===== config.mk =====
export PLATFORM = ihp-sg13g2
export DESIGN_NAME = ecc_enc_scheduler
export DESIGN_NICKNAME = d
export VERILOG_FILES = /design/src/rtl/ecc_enc_scheduler.sv
export SDC_FILE = /design/constraint.sdc
export NUM_CORES = 1
export LEC_CHECK = 0
export BUFFER_PORTS_ARGS = -buffer_cell sg13g2_buf_4
export CAP_MARGIN = 10
export CORE_MARGIN = 20
export CORE_UTILIZATION = 25
export DETAILED_ROUTE_END_ITERATION = 12
export PLACE_DENSITY_LB_ADDON = 0.08
export SYNTH_ARGS = -nofsm -noshare
export SYNTH_HDL_FRONTEND = slang
export SYNTH_SLANG_ARGS = --single-unit

===== constraint.sdc =====
create_clock -name clk -period 1.52 [get_ports clk]
set_input_delay 0.076 -clock clk [delete_from_list [all_inputs] [get_ports clk]]
set_output_delay 0.076 -clock clk [all_outputs]
set_load 0.1 [all_outputs]

===== src/rtl/ecc_enc_scheduler.sv =====
// Round-robin scheduler sharing one external SECDED 2D-parity encoder among NUM_REQ requesters.
// Optional ack/nack resend path: define ECC_ENC_SCHED_RETRY_EN (default build has no WAIT/retry/drop).
module ecc_enc_scheduler #(
    parameter int unsigned NUM_REQ   = 4,
    parameter int unsigned COL_NUM   = 4,
    parameter int unsigned ROW_NUM   = 4,
    parameter int unsigned MAX_RETRY = 3,
    localparam int unsigned DW  = COL_NUM * ROW_NUM,
    localparam int unsigned CW  = (COL_NUM + 1) * (ROW_NUM + 1),
    localparam int unsigned IDW = (NUM_REQ > 1) ? $clog2(NUM_REQ) : 1
) (
    input  logic                  clk,
    input  logic                  reset,
    input  logic [NUM_REQ-1:0]    req_valid,
    input  logic [NUM_REQ*DW-1:0] req_data,
    output logic [NUM_REQ-1:0]    req_ready,
    output logic [DW-1:0]         enc_data_in,
    input  logic [CW-1:0]         enc_data_out,
    output logic                  out_valid,
    input  logic                  out_ready,
    output logic [CW-1:0]         out_data,
    output logic [IDW-1:0]        out_id,
    input  logic                  resp_valid,
    input  logic                  resp_nack,
    output logic                  busy,
    output logic                  drop
);

    typedef enum logic [1:0] {
        IDLE = 2'd0,
        ENC  = 2'd1,
        SEND = 2'd2,
        WAIT = 2'd3
    } state_t;

    state_t         state;
    state_t         state_nxt;
    logic [IDW-1:0] ptr;
    logic [IDW-1:0] ptr_inc;
    logic [IDW-1:0] hold_id;
    logic [IDW-1:0] win_id;
    logic [DW-1:0]  hold_data;
    logic [DW-1:0]  win_data;
    logic           win_found;
    logic           accept;
    logic           release_word;
    int unsigned    idx;

`ifdef ECC_ENC_SCHED_RETRY_EN
    localparam int unsigned RCW = (MAX_RETRY > 0) ? $clog2(MAX_RETRY + 1) : 1;
    logic [RCW-1:0] retry_cnt;
    logic           resend;
    logic           drop_nxt;
`else
    logic unused_resp;
    assign unused_resp = resp_valid ^ resp_nack;
    assign drop        = 1'b0;
`endif

    // Round-robin search starting at ptr; first valid requester wins.
    always_comb begin
        win_found = 1'b0;
        win_id    = '0;
        idx       = 0;
        for (int unsigned k = 0; k < NUM_REQ; k++) begin
            idx = (32'(ptr) + k) % NUM_REQ;
            if (!win_found && req_valid[IDW'(idx)]) begin
                win_found = 1'b1;
                win_id    = IDW'(idx);
            end
        end
        win_data = '0;
        for (int unsigned i = 0; i < NUM_REQ; i++) begin
            if (win_id == IDW'(i)) begin
                win_data = req_data[i*DW +: DW];
            end
        end
    end

    assign ptr_inc     = (32'(hold_id) == NUM_REQ - 1) ? '0 : hold_id + IDW'(1);
    assign req_ready   = (accept && !reset) ? (NUM_REQ'(1) << win_id) : '0;
    assign enc_data_in = hold_data;
    assign out_valid   = (state == SEND);
    assign busy        = (state != IDLE);

    always_ff @(posedge clk) begin
        if (reset) begin
            state <= IDLE;
        end else begin
            state <= state_nxt;
        end
    end

    // Next-state and transition strobes.
    always_comb begin
        state_nxt    = state;
        accept       = 1'b0;
        release_word = 1'b0;
`ifdef ECC_ENC_SCHED_RETRY_EN
        resend       = 1'b0;
        drop_nxt     = 1'b0;
`endif
        case (state)
            IDLE: begin
                if (win_found) begin
                    accept    = 1'b1;
                    state_nxt = ENC;
                end
            end
            ENC: state_nxt = SEND;
            SEND: begin
                if (out_ready) begin
`ifdef ECC_ENC_SCHED_RETRY_EN
                    state_nxt = WAIT;
`else
                    state_nxt    = IDLE;
                    release_word = 1'b1;
`endif
                end
            end
            WAIT: begin
`ifdef ECC_ENC_SCHED_RETRY_EN
                if (resp_valid) begin
                    if (!resp_nack) begin
                        state_nxt    = IDLE;
                        release_word = 1'b1;
                    end else if (retry_cnt < RCW'(MAX_RETRY)) begin
                        state_nxt = SEND;
                        resend    = 1'b1;
                    end else begin
                        state_nxt    = IDLE;
                        release_word = 1'b1;
                        drop_nxt     = 1'b1;
                    end
                end
`else
                state_nxt = IDLE;
`endif
            end
            default: state_nxt = IDLE;
        endcase
    end

    // Word capture, codeword register and pointer/retry bookkeeping.
    always_ff @(posedge clk) begin
        if (reset) begin
            ptr       <= '0;
            hold_id   <= '0;
            hold_data <= '0;
            out_data  <= '0;
            out_id    <= '0;
`ifdef ECC_ENC_SCHED_RETRY_EN
            retry_cnt <= '0;
            drop      <= 1'b0;
`endif
        end else begin
            if (accept) begin
                hold_data <= win_data;
                hold_id   <= win_id;
            end
            if (state == ENC) begin
                out_data <= enc_data_out;
                out_id   <= hold_id;
            end
            if (release_word) begin
                ptr <= ptr_inc;
            end
`ifdef ECC_ENC_SCHED_RETRY_EN
            if (accept) begin
                retry_cnt <= '0;
            end else if (resend && retry_cnt != RCW'(MAX_RETRY)) begin
                retry_cnt <= retry_cnt + RCW'(1);
            end
            drop <= drop_nxt;
`endif
        end
    end

endmodule


# ---- After elaboration in Yosys (flattened, before gate mapping)
# Index checks and enable logic that the tools add are counted.
# Widths: inputs -> output; s select.
dict set report totals {
  regBits 49
  input_bits 98
  output_inout_bits 50
  wordCells 65
}
dict set report op_classes {
  addsub 4
  magnitude_cmp 4
  eq_ne 9
  n_shift 1
  muxes 29
  n_reduce_logical 12
}
# op n
set ops {}
lappend ops {{$mux 16} 4}
lappend ops {{$mux 2} 7}
lappend ops {{$lt 2x3->1 const B} 4}
lappend ops {{$mux 1} 12}
lappend ops {{$eq 2x2->1 const B} 5}
lappend ops {{$bmux 1 s2} 4}
lappend ops {{$pmux 2 s4} 1}
lappend ops {{$add 2x1->2 const B} 2}
lappend ops {{$add 2x2->2 const B} 2}
lappend ops {{$eq 2x1->1 const B} 2}
lappend ops {{$logic_and 1x1->1} 4}
lappend ops {{$logic_not 1->1} 4}
lappend ops {{$logic_not 2->1} 2}
lappend ops {{$mux 4} 1}
lappend ops {{$shl 1x2->4 const A} 1}
lappend ops {{$ne 2x1->1 const B} 1}
lappend ops {{$ne 2x2->1 const B} 1}
lappend ops {{$reduce_and 2->1} 1}
lappend ops {{$reduce_bool 2->1} 1}

# ---- Logic depth before layout (Yosys ltp)
dict set report depth {
  ltp_word 17
  ltp_mapped 8
  mapped_depth_nobuf 5
}

# ---- Worst setup path after synthesis
# No wires, ideal clock.
dict set report synth_path {
  path_type {register to register}
  start {register state[1]}
  end {register ptr[1]}
  setup_time_ns 0.122
  arrival_ns 1.298
  t_required_ns 1.398
  slack_ns 0.100
  stages_incl_launch_ff 6
  path_buffers 0
  period_less_slack_ns 1.420
  cell_sequence {dfrbpq_1 > nor2b_1 > nand2_1 > nor2_1 > a21oi_1 > nor2_1}
}
dict set report synth_via {
  elab_chain_len 2
}
# item line
set synth_lines {}
lappend synth_lines {{start, declared} 36} ;# state_t state;
lappend synth_lines {{start signal, assigned} 90} ;# state <= state_nxt;
lappend synth_lines {{$eq 2x2->1} -}
lappend synth_lines {{via out_valid} 19} ;# output logic out_valid,
lappend synth_lines {{$mux 1} 103} ;# case (state)
lappend synth_lines {{end signal, assigned} 166} ;# ptr <= ptr_inc;
lappend synth_lines {{end, declared} 38} ;# logic [IDW-1:0] ptr;
# The timed path passes the listed nets, and every way through them passes these cells.
# A chain may end at the register's enable or synchronous reset.

# ---- Worst setup path after layout
dict set report layout_path {
  start {register ptr[0]}
  end {output req_ready[3]}
}
dict set report layout_via {
  elab_chain_len 16
  elab_cells_between_ends 30
  classes_between {add/sub: 3; shift: 1; mux: 19; reduce/logical: 7}
}
# item line
set layout_lines {}
lappend layout_lines {{branches (longest 15 deep; another with $add 2x1->2)} -}
lappend layout_lines {{$mux 4 (*)} 81} ;# assign req_ready = (accept && !reset) ? (NUM_REQ'(1) << win_id) : '0;
lappend layout_lines {{end, declared} 16} ;# output logic [NUM_REQ-1:0] req_ready,
# Every way passes the cells marked *. The select of a mux whose other input is x is not followed.

==> results.cfg <==
[global_routing]
grt_max_degree = 9
grt_pass1_wl_mm = 22.8
grt_pass1_vias = 3253
grt_overflow = 0
antenna_found_initial = 0
grt_usage_pct = 6.11

[detailed_routing]
wl_per_cell_um = 27.1
dr.pass1.iters = 4
wl_metal3_mm = 6.78
wl_metal2_mm = 8.00
drtIter0Drc = 114
ant_nets = 0
wl_metal4_um = 99
drc = 0
via_per_inst = 5.18
vias = 2843
top_layer_used = Metal4
wl_mm = 14.9

[critical_path]
worstPathArrival_ns = 1.32
critical_path_class = flop to primary output
cpMostUsedCell = buf_2
critPathRequiredTime_ns = 1.44
cp-start-kind = flop
crit_chain = inv_1 > a221oi_1 > buf_2 > buf_2 > and2_1 > buf_4
crit_path_end_kind = primary output
path_delay_family = buffers and inverters
r2r-end = enc_data_in[11]$_SDFFE_PP0P_
max_stage_delay_ns = 0.28
cp_slowest_cell = dfrbpq_1
crit_buf_inv = 4
rr_worst_depth = 7
r2r_start = ptr[0]$_SDFFE_PP0P_
regToRegSetupSlack_ns = 0.13
critical_path.max_fanout = 8

[sta]
worst_pin_slew_ns = 0.309
setup_tns_ns = 0
fin_crit_sh_pct = 92.0
fmax_mhz = 715
final_max_slew_viol_count = 0
finalSetupViolations = 0
hold_viol = 0
slew_headroom_pct = 87.7
rsz0062_at_grt = false
period_needed_ns = 1.40
drv_fanout = 0
finClkSkew_ns = 0.00404

[clocking]
clk_pin_slew_ns = 0.03
clockBufferDepth = 2
cts_made_buffers = 9
cts_max_level = 3
cts_hold_buf = 0
cts_tree = built
ctsResizeCount = 0
cts_root_buffer = buf_8
postCtsSetupBuffers = 0
insertion_delay_ns = 0.17
cts.sinks = 49

[power_and_ir_drop]
p_leak_nw = 806
ir_drop_uv = 10700
finalPower_w = 0.00379
p_per_area_mw_per_mm2 = 482

[finish]
layout.cells.most_common = buf_4
area_growth_pct = 54.1
layout.cells.non_filler = 549
drive_above_1_share_pct = 30.6
post-route-util_pct = 39.4
fin_nets = 642
final_cell_mix = buf_4, nand2_1, tiehi, dfrbpq_1
fill_cells = 1281
antenna_cells = 0
final_cell_area_mm2 = 0.00785

[synth]
seq_area_frac_synth_pct = 47.1
syn_avg_cell_area_um2 = 15.8
synthDistinctLibCells = 28
yosys_register_bits = 49
synth_flop_cell = dfrbpq_1
netlist_area_mm2 = 0.00510
synth.largest_area_cell = dfrbpq_1
synthesis.instances = 323
synth_top_cell_area_share_pct = 47.1
synth_area_leaders = dfrbpq_1, a221oi_1, nand2_1, a21oi_1, mux2_1
ys_warn_count = 1

[min_path]
min_path_cells = 2
whs_endpoint = out_data[22]$_SDFFE_PP0P_
worstHoldStart = reset
hp-class = input port to flop

[floorplanning]
initial_utilization_pct = 25.6
core_mm2 = 0.0199
fp-row-count = 37
die_y_um = 183
nWellTaps = 0
io_pins = 148
die-area_mm2 = 0.0334
die_w_um = 183

[placed_design]
dp_hpwl_mm = 12.5
place.gp.congestion = 0.565
placed_area_mm2 = 0.00760
dpl.cell_count = 533
port_buffers = 144

[status]
outcome = finished, final reports clean

[run]
maxCapViolCount = 0
## through the flow
| stage | hold WS (ns) | worst slack, ns |
|---|---|---|
| floorplan | 0.163 | 0.100 |
| global placement | 0.242 | 0.169 |
| detailed placement | 0.242 | 0.153 |
| CTS | 0.0468 | 0.0273 |
| global route | 0.0532 | 0.00312 |
| finish | 0.0604 | 0.121 |
## layer usage
metal | global-route usage, % | up-vias
Metal5 | 0 | -
Metal2 | 14.8 | 1256
Metal1 | - | 1573
Metal3 | 10.1 | 14
Metal4 | 0 | 0
## area by class of cell
type | instances | area [um^2] | area share (%)
inverter | 23 | 125 | 1.59
tie | 50 | 363 | 4.62
clock inverter | 7 | 38.1 | 0.485
timing repair buffer | 189 | 2430 | 31.0
multi-input combinational | 222 | 2280 | 29.0
clock buffer | 9 | 212 | 2.70
sequential | 49 | 2400 | 30.6
## where the power goes
part / internal, W / switching (W)
registers: 0.00189 / 0.0000416
logic: 0.000371 / 0.000683
clock network: 0.000450 / 0.000348
total: 0.00272 / 0.00107
## cell families (layout without fill, tap and decap cells)
logic type | count (synthesis) | in the layout | share of synthesized area, %
muxes | 16 | 16 | 5.69
and+or+nand+nor | 105 | 105 | 16.8
DFF | 49 | 49 | 47.1
AOI/OAI and AO/OA | 100 | 100 | 22.0
xor gates and xnor gates | 1 | 1 | 0.285
other | 2 | 50 | 0.285
buffers and inverters | 50 | 228 | 7.90
## worst max-delay path by stage
stage                          startpoint                      endpoint  slack [ns]  depth (start not counted)
detailed placement    ptr[0]$_SDFFE_PP0P_  enc_data_in[15]$_SDFFE_PP0P_        0.15                          7
global route          ptr[0]$_SDFFE_PP0P_                  req_ready[3]       0.003                          6
floorplan           state[1]$_SDFFE_PP0P_           ptr[1]$_SDFFE_PP0P_        0.10                          5
CTS                   ptr[1]$_SDFFE_PP0P_                  req_ready[3]        0.03                          7
finish                ptr[0]$_SDFFE_PP0P_                  req_ready[3]        0.12                          6
global placement      ptr[1]$_SDFFE_PP0P_  enc_data_in[15]$_SDFFE_PP0P_        0.17                          6
## registers in the layout, indices dropped and copies added, names as in the netlist
name,count
ptr,2
out_id,2
hold_id,2
state,2
enc_data_in,16
out_data,25
## worst reg2reg max path: cells and delay by family, from the launching register on
| kind | cells | stage delay [ns] |
|---|---|---|
| buf+inv | 3 | 0.44 |
| compound gates | 3 | 0.39 |
| flops | 1 | 0.28 |
| mux | 1 | 0.13 |
## synth_stat cells, types with 2 or more instances
library cell	count
a21oi_1	35
a21oi_2	2
a221oi_1	36
and2_1	7
buf_1	14
buf_2	9
buf_8	4
dfrbpq_1	49
inv_1	23
mux2_1	16
nand2_1	61
nand2b_1	6
nand3_1	10
nor2_1	7
nor2b_1	6
o21ai_1	25
or3_1	2
(Power assumes the default switching activity.)
